`config.mk`:
```
export PLATFORM = ihp-sg13g2
export DESIGN_NAME = password_controller_flat
export DESIGN_NICKNAME = d
export VERILOG_FILES = /design/src/rtl/password_controller_if.sv /design/src/rtl/password_controller.sv /design/src/flat_wrapper.sv
export SDC_FILE = /design/constraint.sdc
export NUM_CORES = 1
export LEC_CHECK = 0
export BUFFER_PORTS_ARGS = -buffer_cell sg13g2_buf_2
export CAP_MARGIN = 20
export CORE_ASPECT_RATIO = 0.6
export CORE_MARGIN = 20
export CORE_UTILIZATION = 60
export DETAILED_ROUTE_END_ITERATION = 12
export GPL_TIMING_DRIVEN = 1
export PLACE_DENSITY = 0.84
export SYNTH_ARGS = -nofsm -noshare
export SYNTH_HDL_FRONTEND = slang
export SYNTH_SLANG_ARGS = --single-unit
```
`constraint.sdc`:
```
create_clock -name clk -period 6.76 [get_ports clk]
set_input_delay 0.338 -clock clk [delete_from_list [all_inputs] [get_ports clk]]
set_output_delay 0.338 -clock clk [all_outputs]
set_load 0.01 [all_outputs]
```
`src/rtl/password_controller_if.sv`:
```
// rtl/password_controller_if.sv - keypad/state-manager signal bundle for password_controller
interface password_controller_if;
    logic       key_valid;
    logic [3:0] key_code;
    logic [2:0] state;
    logic       correct;
    logic [3:0] digit_count;
    logic       pw_updated;
    logic       lock_active;
    logic       unlock_req;

    modport master (
        output key_valid, key_code, state,
        input  correct, digit_count, pw_updated, lock_active, unlock_req
    );

    modport slave (
        input  key_valid, key_code, state,
        output correct, digit_count, pw_updated, lock_active, unlock_req
    );
endinterface

```
`src/rtl/password_controller.sv`:
```
// rtl/password_controller.sv - keypad entry buffer, password compare/commit and lockout timer
module password_controller #(
    parameter int MAX_DIGITS  = 8,
    parameter int MIN_DIGITS  = 4,
    parameter int LOCK_CYCLES = 1000
) (
    input logic                  clk,
    input logic                  rst,
    password_controller_if.slave bus
);

    localparam logic [2:0] ST_OFF  = 3'b000;
    localparam logic [2:0] ST_ON   = 3'b001;
    localparam logic [2:0] ST_W1   = 3'b010;
    localparam logic [2:0] ST_W2   = 3'b011;
    localparam logic [2:0] ST_RST  = 3'b101;
    localparam logic [2:0] ST_LOCK = 3'b111;

    localparam logic [3:0]  KEY_CLEAR = 4'hC;
    localparam logic [3:0]  MAX_CNT   = 4'(MAX_DIGITS);
    localparam logic [3:0]  MIN_CNT   = 4'(MIN_DIGITS);
    localparam logic [31:0] LOCK_LOAD = 32'(LOCK_CYCLES);

    logic [3:0]  entry     [MAX_DIGITS];
    logic [3:0]  entry_nxt [MAX_DIGITS];
    logic [3:0]  pw        [MAX_DIGITS];
    logic [3:0]  count, count_nxt;
    logic [3:0]  pw_len;
    logic [2:0]  prev_state;
    logic [31:0] lock_cnt;
    logic        correct_r, correct_nxt;
    logic        pw_updated_r, lock_active_r, unlock_req_r;
    logic        digit_ok, match;

    assign bus.correct     = correct_r;
    assign bus.digit_count = count;
    assign bus.pw_updated  = pw_updated_r;
    assign bus.lock_active = lock_active_r;
    assign bus.unlock_req  = unlock_req_r;

    // Next buffer contents and the match flag derived from them
    always_comb begin
        for (int i = 0; i < MAX_DIGITS; i++) begin
            entry_nxt[i] = entry[i];
        end
        count_nxt   = count;
        match       = 1'b1;
        correct_nxt = 1'b0;
        digit_ok    = (bus.state == ST_ON) || (bus.state == ST_W1) ||
                      (bus.state == ST_W2) || (bus.state == ST_RST);

        if (bus.state != prev_state) begin
            // A state change wins over any keypress in the same cycle
            for (int i = 0; i < MAX_DIGITS; i++) begin
                entry_nxt[i] = 4'd0;
            end
            count_nxt = 4'd0;
        end else if (bus.key_valid) begin
            if ((bus.key_code <= 4'd9) && digit_ok && (count < MAX_CNT)) begin
                for (int i = 0; i < MAX_DIGITS; i++) begin
                    if (4'(i) == count) begin
                        entry_nxt[i] = bus.key_code;
                    end
                end
                count_nxt = count + 4'd1;
            end else if (bus.key_code == KEY_CLEAR) begin
                for (int i = 0; i < MAX_DIGITS; i++) begin
                    entry_nxt[i] = 4'd0;
                end
                count_nxt = 4'd0;
            end
        end

        if (count_nxt != pw_len) begin
            match = 1'b0;
        end
        for (int i = 0; i < MAX_DIGITS; i++) begin
            if ((4'(i) < pw_len) && (entry_nxt[i] != pw[i])) begin
                match = 1'b0;
            end
        end

        case (bus.state)
            ST_ON, ST_W1, ST_W2: correct_nxt = match;
            ST_RST:              correct_nxt = (count_nxt >= MIN_CNT);
            default:             correct_nxt = 1'b0;
        endcase
    end

    // Buffer, password commit and lockout timer state
    always_ff @(posedge clk or posedge rst) begin
        if (rst) begin
            for (int i = 0; i < MAX_DIGITS; i++) begin
                entry[i] <= 4'd0;
                pw[i]    <= 4'd0;
            end
            count         <= 4'd0;
            pw_len        <= 4'd4;
            prev_state    <= ST_OFF;
            lock_cnt      <= 32'd0;
            correct_r     <= 1'b0;
            pw_updated_r  <= 1'b0;
            lock_active_r <= 1'b0;
            unlock_req_r  <= 1'b0;
        end else begin
            prev_state <= bus.state;
            for (int i = 0; i < MAX_DIGITS; i++) begin
                entry[i] <= entry_nxt[i];
            end
            count     <= count_nxt;
            correct_r <= correct_nxt;

            // Commit uses the buffer as it stood before the state change clears it
            pw_updated_r <= 1'b0;
            if ((prev_state == ST_RST) && (bus.state == ST_OFF) && (count >= MIN_CNT)) begin
                for (int i = 0; i < MAX_DIGITS; i++) begin
                    pw[i] <= entry[i];
                end
                pw_len       <= count;
                pw_updated_r <= 1'b1;
            end

            unlock_req_r <= 1'b0;
            if (bus.state != ST_LOCK) begin
                lock_cnt      <= 32'd0;
                lock_active_r <= 1'b0;
            end else if (prev_state != ST_LOCK) begin
                lock_cnt      <= LOCK_LOAD;
                lock_active_r <= 1'b1;
            end else if (lock_active_r) begin
                lock_cnt <= lock_cnt - 32'd1;
                if (lock_cnt == 32'd1) begin
                    lock_active_r <= 1'b0;
                    unlock_req_r  <= 1'b1;
                end
            end
        end
    end

endmodule
```
`src/flat_wrapper.sv`:
```
// flat-port wrapper written by rule: the top's interface ports become plain ports
module password_controller_flat 
#(
    parameter int MAX_DIGITS  = 8,
    parameter int MIN_DIGITS  = 4,
    parameter int LOCK_CYCLES = 1000
)
  (clk, rst, bus_key_valid, bus_key_code, bus_state, bus_correct, bus_digit_count, bus_pw_updated, bus_lock_active, bus_unlock_req);
  password_controller_if bus_i ();
  input logic clk;
  input logic rst;
  input wire logic [$bits(bus_i.key_valid)-1:0] bus_key_valid;
  input wire logic [$bits(bus_i.key_code)-1:0] bus_key_code;
  input wire logic [$bits(bus_i.state)-1:0] bus_state;
  output wire logic [$bits(bus_i.correct)-1:0] bus_correct;
  output wire logic [$bits(bus_i.digit_count)-1:0] bus_digit_count;
  output wire logic [$bits(bus_i.pw_updated)-1:0] bus_pw_updated;
  output wire logic [$bits(bus_i.lock_active)-1:0] bus_lock_active;
  output wire logic [$bits(bus_i.unlock_req)-1:0] bus_unlock_req;
  assign bus_i.key_valid = bus_key_valid;
  assign bus_i.key_code = bus_key_code;
  assign bus_i.state = bus_state;
  assign bus_correct = bus_i.correct;
  assign bus_digit_count = bus_i.digit_count;
  assign bus_pw_updated = bus_i.pw_updated;
  assign bus_lock_active = bus_i.lock_active;
  assign bus_unlock_req = bus_i.unlock_req;
  password_controller #(.MAX_DIGITS(MAX_DIGITS), .MIN_DIGITS(MIN_DIGITS), .LOCK_CYCLES(LOCK_CYCLES)) u_core (.clk(clk), .rst(rst), .bus(bus_i));
endmodule
```
Word-level counts from Yosys, hierarchy flattened
Cells that the tools add are included.
Word-level totals
  flip-flop bits (word level): 111
  logic and storage cells: 121
  input bits: 10
Cells by class
  multiplexer cells: 38
  reductions and logical operators: 19
  order comparisons: 12
  equality and inequality tests: 26
  $add $sub $neg: 2
Operators with widths (count)
  2-to-1 mux 32 bit: 7
  2-to-1 mux 4 bit: 12
  != test 4 bit: 9
  == test 32 x 1 -> 1 bit, second input constant: 1
  subtractor 32 x 1 -> 32 bit, second input constant: 1
  2-to-1 mux 1 bit: 18
  == test 3 x 4 -> 1 bit, first input constant: 4
  < comparator 3 x 4 -> 1 bit, first input constant: 4
  logical AND 1 bit: 12
  == test 2 x 4 -> 1 bit, first input constant: 2
  greater-or-equal comparator 4 x 3 -> 1 bit, second input constant: 2
  < comparator 1 x 4 -> 1 bit, first input constant: 2
  < comparator 2 x 4 -> 1 bit, first input constant: 2
  == test 3 x 2 -> 1 bit, second input constant: 2
  == test 3 bit, second input constant: 2
  != test 3 bit, second input constant: 2
  adder 4 x 1 -> 4 bit, second input constant: 1
  == test 1 x 4 -> 1 bit, first input constant: 1
  == test 4 bit, second input constant: 1
  less-or-equal comparator 4 bit, second input constant: 1
  logical NOT 4 bit: 1
  < comparator 4 bit, second input constant: 1
  == test 3 x 1 -> 1 bit, second input constant: 1
  logical NOT 3 bit: 1
  other kinds (5): 7

Logic depth before layout (Yosys ltp)
Gate-level depths: netlist (run 1).
  depth after elaboration: 20
  depth in mapped cells: 15
  gate-level depth less buffers: 11

Worst setup path before layout (run 1)
No wires, ideal clock.
  path kind: input -> register
  start: in bus_key_code[2]
  end: reg u_core.correct_r (netlist: u_core.bus.correct)
  stages on the path: 14
  setup slack: 4.810 ns
  required time: 6.633 ns
  buffers on the path: 3
  arrival time: 1.824 ns
  cell sequence: buf_8 or2_1 buf_4 a221oi_1 buf_4 a22oi_1 a221oi_1 xnor2_1 nand2_2 nor3_2 a22oi_1 or4_1 and3_1 o21ai_1
RTL lines
  from (decl): line flat_wrapper.sv:13  | input wire logic [$bits(bus_i.key_code)-1:0] bus_key_code;
  to (signal assigned): line password_controller.sv:111  | correct_r <= correct_nxt;
  to (decl): line password_controller.sv:31  | logic correct_r, correct_nxt;

==> results by group, run 1 <==
CTS
  – Clock slew at reported path FFs: roughly 0.03 ns
  – Hold buffers post-CTS: 0
  – Post-CTS Setup Inserts: 0
  – Clk sinks: ~110
  – CTS root buf: buf_8
  – CTS buffer count: 17
  – CTS max path bufs: 2
  – CTS resizes: 0
  – Htree depth: 4
  – CTS tree: done
  – Worst-skew pair later-pin latency: approximately 0.30 ns

GRT
  – Metal4 usage: less than 1%
  – Initial antenna violation count: 0
  – Largest net degree at the start of global routing: 17
  – Metal3 Track Usage GR: approximately 15%
  – Vias in the first global route: roughly 4,600
  – Remaining Overflow, GRT: 0
  – Busiest grt layer: Metal2
  – Metal2 Use GR: 19.7%
  – First-pass GRT wire length: slightly below 30,000 µm
  – GR Util All Layers: between 8 and 9%

Yosys
  – Warnings from Yosys: 1
  – Synth area leader: dfrbpq_1
  – Share of the synthesized area in the top cell type: about 53%
  – Mapped Cells: between 500 and 600
  – Post-synthesis cell type count: 34
  – Top FF cell, synth: dfrbpq_1
  – Synthesized area: a little over 10,000 µm²
  – Seq/Total Area, Yosys: a little over half
  – Synthesized area per cell: about 18 µm²
  – Syn Nets: 592
  – Yosys reg bits: ~110
  – Dominant cells by area after synthesis: dfrbpq_1 53%, mux2_1 5.4%, xnor2_1 5.3%, nor2_1 4.2%, a21oi_1 3.2%

STA
  – Unrepaired setup endpoints after global routing: false
  – Max-fanout violation count: 1
  – Final Max Tran Viols: 0
  – Tightest Pin Transition: approximately 0.56 ns
  – Post-route setup slack: about 4.2 ns
  – Final hold violation count: 0
  – Hold Slack: about 0.19 ns
  – Finish-stage setup viols: 0
  – Post-Route Skew: 0.0103 ns
  – FMAX: slightly below 400 MHz
  – Setup_tns: 0 ns
  – Slew HR: 77.8%
  – Tcrit/Tclk final: between 30% and 40%
  – Min cycle time layout: ~2.5 ns

Detailed routing
  – Drc violations: 0
  – Post-DR wirelength/cell: between 20 and 30 µm
  – Routed WL: approximately 18,000 µm
  – Vias: approximately 4,400
  – Iter 0 DRT Violations: 232
  – Vias per inst: a little over 7
  – Drt pass-1 iters: 4
  – Final antenna-violating net count: 0

Layout
  – Register Area: ~5400 µm²
  – Non-Filler Instances: roughly 620
  – Post-layout instance area: 11,200 µm²
  – Filler Cell Count: 731
  – Final core utilization: ~67%
  – Multi-input logic area: roughly 4400 µm²
  – Layout cell share with drive strength beyond 1: under 10%
  – Final nets: ~630
  – Area Growth Syn to Fin: 8.06%
  – Diodes inserted: 0

Worst setup path
  – Worst path cell trace: buf_1 > nand2b_1 > a221oi_1 > buf_1 > and2_1 > nand2_1 > a21oi_1 > xor2_1 > nor4_1 > a21oi_1 > or4_1 > and3_1 > o21ai_1
  – Crit path largest cell delay: ~0.35 ns
  – Worst path slowest cell: nor4_1
  – Crit end category: flop
  – Required @ worst endpoint: roughly 6.9 ns
  – FF-to-FF setup slack: roughly 4.2 ns
  – Crit path max fanout: 8
  – CP Launch Type: flop
  – Arrival @ worst endpoint: approximately 2.7 ns
  – Critical path type: flop to flop

Outcome
  – Status: finished with violations
  – Failing checks: fanout limit

Run
  – Max_cap viols: 0

Die
  – Die height: around 140 µm
  – Num rows: 26
  – Die X: around 210 µm
  – Core area: about 17,000 µm²
  – IO Count: 18
  – Initial core utilization: 62.3%
  – # Taps: 0
  – Die area: about 30,000 µm²

Pwr
  – Peak supply drop: about 2.7 mV
  – Lkg Pwr: between 400 and 500 nW
  – Power Total: about 1.5 mW
  – Power Dens Cells: ~130 nW/µm²

Hold path
  – Worst hold path class: input pin to flop

Place
  – I/O Buffers: 17
  – Inst Count DP: ~600
  – Post-DP Area: 10,400 µm²
  – Placed wire-length estimate: between 10,000 and 15,000 µm
  – Post-place setup slack: 4.18 ns
  – GPL Wtd Cong: around 0.53
placed cells by master, fill, tap and decap left out:
cell        n
a21o_1      3
xor2_1     18
nor2b_1    14
buf_2      17
nor4_1     12
mux2_1     31
and2_1     16
buf_1      43
nor3_1     15
o21ai_1    32
dfrbpq_1  111
nor2_1     60
xnor2_1    38
nand2b_1   16
nor2_2      1
inv_1      17
buf_8       1
inv_2       1
nand2_2     1
nor3_2      2
buf_16     16
or4_1       7
or3_1       1
and3_1      6
nand2_1    35
nand4_1    10
nand3b_1    6
a21oi_2     1
nand3_1    19
or2_1       9
a221oi_1    6
a21oi_1    36
a22oi_1    17
nand2b_2    3
per-layer routing:
metal   wire [µm]  part of all wire, %
Metal5         47                 0.26
Metal4        764                  4.2
Metal3       8720                   48
Metal2       8600                   47
synth_stat cells, types with 7 or more instances:
cell type,instances
nor2b_1,14
o21ai_1,32
buf_1,22
nand4_1,10
xor2_1,18
mux2_1,31
dfrbpq_1,111
or2_1,9
nor2_1,60
and2_1,16
nor4_1,12
nand3_1,19
a21oi_1,36
nand2_1,35
a22oi_1,17
or4_1,7
xnor2_1,38
nand2b_1,16
nor3_1,15
inv_1,16
buf_4,11
final timing paths:
| check | startpoint | end | depth (start not counted) |
|---|---|---|---|
| setup / recovery | u_core.bus.digit_count[3] | u_core.bus.correct | 13 |
| hold reg to reg | u_core.pw[14] | u_core.pw[14] | 2 |
| hold / removal | bus_state[0] | u_core.prev_state[0] | 1 |
| setup reg to reg | u_core.bus.digit_count[3] | u_core.bus.correct | 13 |
| min in group asynchronous | rst | u_core.pw[15] | 2 |
| max in group asynchronous | rst | u_core.pw_len[0] | 7 |
final cells by class:
cell class                 instances  share of cell area (%)
clock inverter                     1                  0.0487
sequential                       111                    48.7
timing repair buffer              60                    4.17
inverter                          17                   0.845
clock buffer                      17                    6.71
multi-input combinational        415                    39.5
registers in the layout, indices dropped and copies added, names as in the netlist:
register and cells:
u_core.entry 32, u_core.bus.correct 1, u_core.bus.unlock_req 1, u_core.lock_cnt 32, u_core.bus.pw_updated 1, u_core.prev_state 3, u_core.pw_len 4, u_core.pw 32
u_core.bus.lock_active 1, u_core.bus.digit_count 4
worst max-delay path, delay by kind of cell (launching register included):
family | cells | cell delay, ns
compound gates | 4 | 0.61
buf+inv | 2 | 0.41
simple gates | 6 | 1.07
flops | 1 | 0.23
xor+xnor | 1 | 0.09
power by group:
| part | internal (mW) | switching, mW |
|---|---|---|
| combinational | 0.0144 | 0.0341 |
| clock | 0.355 | 0.178 |
| sequential | 0.890 | 0.00190 |
kinds of logic after synthesis:
family / count (synthesis) / share of synthesized area (%)
buffers and inverters: 56 / 4.67
XOR/XNOR: 56 / 7.86
AO/OA/AOI/OAI: 95 / 9.10
AND/OR/NAND/NOR: 233 / 20.3
flip-flops: 111 / 52.6
multiplexers: 31 / 5.44
Note: power is estimated with default switching activity, not from simulation.
==> run 2, diff against run 1 <==
==> constraint.sdc (replaced) <==
create_clock -name clk -period 2.65 [get_ports clk]
set_input_delay 0.1325 -clock clk [delete_from_list [all_inputs] [get_ports clk]]
set_output_delay 0.1325 -clock clk [all_outputs]
set_load 0.01 [all_outputs]
==> run 2 against run 1 <==
- the flow still finishes with violations (fanout limit)
- final cell count up 1.3%
- clock skew about the same
- count of clock-buffer cells in the layout unchanged
- core utilization rose by 0.59 points
- sequential share of layout area decreased by 0.42 points
- total power rose to 2.6 times the previous value
- die area unchanged
- routed wire length rose by 2.7%
- via count is 0.52% higher
- largest cell class unchanged
- highest routed layer unchanged
==> results by group, run 2 (synthesis gave the netlist of run 1 again) <==
CTS
  – CTS root buf: buf_8
  – Clock slew at reported path FFs: ~0.03 ns
  – Htree depth: 4
  – Worst-skew pair later-pin latency: 0.30 ns
  – Clk sinks: about 110
  – CTS resizes: 0
  – CTS buffer count: 17
  – CTS tree: done
  – CTS max path bufs: 2

STA
  – Setup_tns: 0 ns
  – Slew HR: about three quarters
  – Hold Slack: 0.122 ns
  – FMAX: approximately 400 MHz
  – Max-fanout violation count: 1
  – Min cycle time layout: ~2.5 ns
  – Tightest Pin Transition: 0.588 ns
  – Finish-stage setup viols: 0
  – Final hold violation count: 0
  – Tcrit/Tclk final: between 90% and 100%
  – Unrepaired setup endpoints after global routing: false
  – Final Max Tran Viols: 0
  – Post-route setup slack: 0.146 ns
  – Post-Route Skew: about 0.010 ns

Detailed routing
  – Routed WL: between 15,000 and 20,000 µm
  – Iter 0 DRT Violations: between 200 and 250
  – Vias per inst: ~7
  – Drc violations: 0
  – Drt pass-1 iters: 5
  – Vias: approximately 4,400
  – Final antenna-violating net count: 0
  – Post-DR wirelength/cell: 29.6 µm

Place
  – Post-DP Area: roughly 10,000 µm²
  – I/O Buffers: 17
  – GPL Wtd Cong: between 0.5 and 0.6
  – Placed wire-length estimate: between 10,000 and 15,000 µm
  – Post-place setup slack: about 0.24 ns

Worst setup path
  – Crit path largest cell delay: roughly 0.50 ns
  – Crit path max fanout: 8
  – Crit. Startpoint: bus_state[1]
  – Crit end category: flop
  – Required @ worst endpoint: 2.82 ns
  – CP Launch Type: input pin
  – Worst r2r src: u_core.bus.digit_count[3]
  – Critical path type: input pin to flop
  – Arrival @ worst endpoint: ~2.7 ns
  – Worst path cell trace: dlygate4sd3_1 > buf_2 > nand2b_2 > a221oi_1 > a22oi_1 > a221oi_1 > xnor2_1 > nand2_2 > nor3_2 > a22oi_1 > or4_1 > and3_1 > o21ai_1
  – Worst path slowest cell: a221oi_1

Pwr
  – Clock Power Share: between 30% and 40%
  – Net Sw Frac: between 10% and 20%
  – Comb power frac: 3.4%
  – P_int: 3.22 mW
  – Seq pwr share: 60.4%
  – NetSw: about 560 µW
  – Lkg Pwr: 409 nW
  – Peak supply drop: around 7.4 mV
  – Power Dens Cells: roughly 330 nW/µm²
  – Power Total: ~3.8 mW

Layout
  – Filler Cell Count: 724
  – Layout cell share with drive strength beyond 1: under 10%
  – Top flop regs: u_core.entry: 32 flops, u_core.lock_cnt: 32 flops, u_core.pw: 32 flops
  – Final nets: 640
  – Post-layout instance area: approximately 11,000 µm²
  – Multi-input logic area: 4420 µm²
  – Most frequent cells in the layout: 111 x dfrbpq_1, 60 x nor2_1, 44 x buf_1
  – Register Area: about 5400 µm²
  – Area Growth Syn to Fin: 9.00%
  – Diodes inserted: 0
  – Commonest non-fill, non-tap cell in the layout: dfrbpq_1

GRT
  – First-pass GRT wire length: roughly 30,000 µm
  – Largest net degree at the start of global routing: 17
  – GR Util All Layers: around 8.6%
  – Remaining Overflow, GRT: 0
  – Initial antenna violation count: 0
  – Vias in the first global route: 4,532

Die
  – Num rows: 26
  – Core area: approximately 17,000 µm²
  – Initial core utilization: between 60% and 70%
  – Die height: about 140 µm
  – Die area: 29,700 µm²
  – IO Count: 18
  – Die X: roughly 210 µm
  – # Taps: 0

Hold path
  – Hold path start: bus_key_code[3]
  – Worst hold path class: input pin to flop

Run
  – Max_cap viols: 0

Outcome
  – Failing checks: fanout limit
  – Status: finished with violations
==> run 2: worst max-delay path: cells and delay by family <==
family | cells | cell delay (ns)
AO/OA/AOI/OAI | 5 | 1.19
AND/OR/NAND/NOR | 5 | 0.71
buffers and inverters | 2 | 0.48
XOR/XNOR | 1 | 0.15
==> run 2: final timing paths <==
check / to / slack, ns / depth (start not counted)
max: u_core.bus.correct / 0.15 / 13
min: u_core.entry[27] / 0.12 / 3
max reg2reg: u_core.bus.correct / 0.36 / 12
min reg2reg: u_core.pw[14] / 0.29 / 2
max in group asynchronous: u_core.lock_cnt[4] / 1.75 / 5
min in group asynchronous: u_core.entry[12] / 0.18 / 2
==> run 2: area by class of cell <==
cell class	count	share of cell area, %
repair buffers	68	5.01
inverters	17	0.837
flip-flops and latches	111	48.3
multi-input cells	415	39.2
clock inverters	1	0.0483
clock buffers	17	6.65
==> run 2: power groups by stage <==
stage	logic, mW	clock network [mW]	registers (mW)
after global placement	0.116	0	2.30
after global routing	0.138	1.43	2.27
final	0.129	1.37	2.28
after floorplan	0.0888	0	2.30
after CTS	0.125	1.38	2.28
after detailed placement	0.120	0	2.30
==> run 2: layer usage <==
| layer | wire [µm] | track usage [%] | vias to the layer above | part of all wire, % |
|---|---|---|---|---|
| Metal4 | 808 | 0.170 | 12 | 4.3 |
| Metal2 | 8770 | 20.1 | 2060 | 47 |
| Metal3 | 8930 | 14.6 | 173 | 48 |
| Metal5 | 120 | 0.116 | - | 0.64 |
| Metal1 | - | - | 2176 | - |
==> run 2: timing repair <==
| item | in CTS | in global routing |
|---|---|---|
| setup endpoints to repair | 0 | 1 |
| endpoints found under the hold margin | 3 | 0 |
| hold buffers | 3 | 0 |
| setup buffers | 0 | 3 |
==> run 2: through the flow <==
step | utilization [%] | std cells
4_1_cts | 67.7 | 626
2_1_floorplan | - | 582
5_1_grt | 67.9 | 629
3_3_place_gp | 62.9 | 605
3_5_place_dp | 62.9 | 605
6_report | 67.9 | 629
==> run 3, diff against run 2 <==
--- a/config.mk
+++ b/config.mk
@@ -5,6 +5,7 @@
 export SDC_FILE = /design/constraint.sdc
 export NUM_CORES = 1
 export LEC_CHECK = 0
+export ABC_AREA = 1
 export BUFFER_PORTS_ARGS = -buffer_cell sg13g2_buf_2
 export CAP_MARGIN = 20
 export CORE_ASPECT_RATIO = 0.6
==> run 3 against run 2 <==
- the flow still finishes with violations (fanout limit)
- via count grew 26%
- global-route usage grew 0.71 points
- sequential share of layout area shrank 4.0 points
- routed wire length grew 16%
- clock power is essentially flat
- largest power group unchanged
==> results by group, run 3 <==
Die
  – # Taps: 0
  – Die X: about 220 µm
  – Initial core utilization: between 60% and 70%
  – Core area: between 15,000 and 20,000 µm²
  – Die area: approximately 31,000 µm²
  – Num rows: 27
  – IO Count: 18
  – Die height: 146 µm

Worst setup path
  – Crit. Startpoint: bus_state[0]
  – Crit path max fanout: 8
  – Worst r2r src: u_core.prev_state[0]
  – Crit end category: flop
  – Reg2reg end: u_core.bus.correct
  – FF-to-FF setup slack: 0.51 ns
  – Critical path type: input pin to flop
  – Arrival @ worst endpoint: 2.40 ns
  – CP Launch Type: input pin
  – Required @ worst endpoint: between 2 and 3 ns
  – FF-to-FF path depth: 17

Yosys
  – Post-synthesis cell type count: 28
  – Yosys reg bits: around 110
  – Synth area leader: dfrbpq_1
  – Synthesized area per cell: between 10 and 15 µm²
  – Mapped Cells: 818
  – Syn Nets: around 830
  – Top FF cell, synth: dfrbpq_1
  – Seq/Total Area, Yosys: 48.8%
  – Synthesized area: between 10,000 and 15,000 µm²
  – Dominant cells by area after synthesis: dfrbpq_1 49%, nand2_1 14%, inv_1 5.8%, nor2_1 5.3%, nand3_1 5.0%
  – Warnings from Yosys: 1
  – Share of the synthesized area in the top cell type: roughly 49%
  – Top post-synthesis cells by count: 215 x nand2_1, 119 x inv_1, 111 x dfrbpq_1
  – Most frequent cell after synthesis: nand2_1

CTS
  – CTS tree: done
  – CTS buffer count: 17
  – Htree depth: 4
  – CTS root buf: buf_8
  – Post-CTS Setup Inserts: 0
  – CTS max path bufs: 2
  – CTS resizes: 0
  – Clock slew at reported path FFs: about 0.030 ns
  – Clk sinks: 111
  – Worst-skew pair later-pin latency: around 0.3 ns

STA
  – Tcrit/Tclk final: between 80% and 90%
  – Finish-stage setup viols: 0
  – Post-Route Skew: between 0.006 and 0.007 ns
  – Setup_tns: 0 ns
  – Max-fanout violation count: 1
  – Final Max Tran Viols: 0
  – Min cycle time layout: roughly 2.2 ns
  – Slew HR: a little over four fifths
  – FMAX: between 400 and 500 MHz
  – Tightest Pin Transition: 0.387 ns
  – Final hold violation count: 0
  – Unrepaired setup endpoints after global routing: false

Pwr
  – Power Dens Cells: between 300 and 400 nW/µm²
  – Net Sw Frac: 15.9%
  – NetSw: roughly 600 µW
  – Peak supply drop: just under 9 mV
  – Seq pwr share: between 50% and 60%
  – P_int: about 3.2 mW
  – Lkg Pwr: 428 nW
  – Clock Power Share: between 30% and 40%
  – Comb power frac: under 10%

Layout
  – Commonest non-fill, non-tap cell in the layout: nand2_1
  – Most frequent cells in the layout: 215 x nand2_1, 120 x inv_1, 111 x dfrbpq_1
  – Filler Cell Count: approximately 830
  – Area Growth Syn to Fin: 10.2%
  – Top flop regs: u_core.entry: 32 flops, u_core.lock_cnt: 32 flops, u_core.pw: 32 flops
  – Diodes inserted: 0
  – Layout cell share with drive strength beyond 1: roughly 6.2%
  – Non-Filler Instances: between 800 and 900
  – Final nets: about 900

GRT
  – First-pass GRT wire length: around 34,000 µm
  – Vias in the first global route: 5,511
  – Initial antenna violation count: 0
  – Largest net degree at the start of global routing: 17
  – GR Util All Layers: a little under a tenth
  – Remaining Overflow, GRT: 0

Hold path
  – Hold path start: bus_key_code[2]
  – Worst hold path class: input pin to flop
  – WHS Path Cells: 5
  – WHS Endpoint: u_core.entry[18]

Detailed routing
  – Routed WL: 21,500 µm
  – Iter 0 DRT Violations: roughly 340
  – Post-DR wirelength/cell: about 24 µm
  – Vias per inst: about 6.3
  – Drt pass-1 iters: 5
  – Final antenna-violating net count: 0
  – Metal4 routed WL: between 900 and 1000 µm
  – Drc violations: 0
  – Vias: ~5,600
  – WL Metal3: around 10,000 µm
  – Metal2 WL: between 10,000 and 15,000 µm

Place
  – GPL Wtd Cong: a little under 0.5
  – Inst Count DP: about 860
  – Placed wire-length estimate: around 17,000 µm
  – I/O Buffers: 17

Outcome
  – Status: finished with violations
  – Failing checks: fanout limit

Run
  – Max_cap viols: 0
run 3: changes by cell type after synthesis, sizes merged, moves of 25 or more:
cell	previous run	this run
nand2	36	222
inv	17	120
nand3	19	62
nor2	61	90
mux2	31	5
o21ai	32	57
run 3: worst max-delay path: stages:
cell and delay [ns]:
dlygate4sd3_1 0.36, buf_2 0.10, xnor2_1 0.10, nand3_1 0.10
buf_1 0.19, inv_1 0.18, buf_2 0.17, buf_1 0.18
buf_1 0.19, nand2_1 0.11, xnor2_1 0.09, nand2_1 0.06
nor2_1 0.13, nor2_1 0.06, nor2_1 0.07, nand2_1 0.06
nand2_1 0.04, nand2_1 0.06, nand2_1 0.03
run 3: stage by stage:
stage                     area (µm²)  utilization (%)  hold slack [ns]  total power, mW  setup WS, ns
after global placement         11500             64.0            0.256             2.40         0.546
after floorplan                11100                -            0.165             2.37         0.404
after CTS                      12300             68.5            0.135             3.78         0.451
final                          12300             68.5            0.152             3.77         0.423
after detailed placement       11500             64.0            0.267             2.41         0.508
after global routing           12300             68.5            0.150             3.86         0.248
run 3: kinds of logic (layout without fill, tap and decap cells):
group                  after synthesis  after routing  share of synthesized area [%]
AND/OR/NAND/NOR                    416            416                           29.9
buffers and inverters              146            210                           7.70
AO/OA/AOI/OAI                      114            114                           9.43
flip-flops                         111            111                           48.8
XOR/XNOR                            26             26                           3.39
multiplexers                         5              5                          0.814
run 3: cell type report:
| class | instances | area [µm²] | area share (%) |
|---|---|---|---|
| clock buffer | 17 | 749 | 6.10 |
| clock inverter | 1 | 5.44 | 0.0443 |
| multi-input combinational | 561 | 4850 | 39.5 |
| timing repair buffer | 72 | 582 | 4.74 |
| inverter | 120 | 655 | 5.33 |
| sequential | 111 | 5440 | 44.3 |
run 3: power groups by stage:
stage | Sequential [mW] | Clock (mW) | Combinational (mW)
6_report | 2.23 | 1.37 | 0.167
5_1_grt | 2.23 | 1.45 | 0.180
4_1_cts | 2.23 | 1.39 | 0.163
3_5_place_dp | 2.25 | 0 | 0.159
3_3_place_gp | 2.25 | 0 | 0.151
2_1_floorplan | 2.26 | 0 | 0.107
run 3: how the worst max path moves through the flow:
| stage | to | cells past startpoint |
|---|---|---|
| after global routing | u_core.bus.correct | 21 |
| after CTS | u_core.bus.correct | 19 |
| final | u_core.bus.correct | 19 |
| after global placement | u_core.bus.correct | 18 |
| after detailed placement | u_core.bus.correct | 18 |
| after floorplan | u_core.bus.correct | 1 |
run 3: layer usage:
| layer | track usage (%) | part of all wire [%] | vias up |
|---|---|---|---|
| Metal1 | - | - | 2797 |
| Metal2 | 20.9 | 47 | 2533 |
| Metal3 | 16.5 | 48 | 252 |
| Metal4 | 0.0695 | 4.5 | 8 |
| Metal5 | 0 | 0.22 | - |
run 3: what timing repair did:
action                                 CTS  global route
setup endpoints to repair                0             0
hold buffers                             3             0
endpoints found under the hold margin    3             0
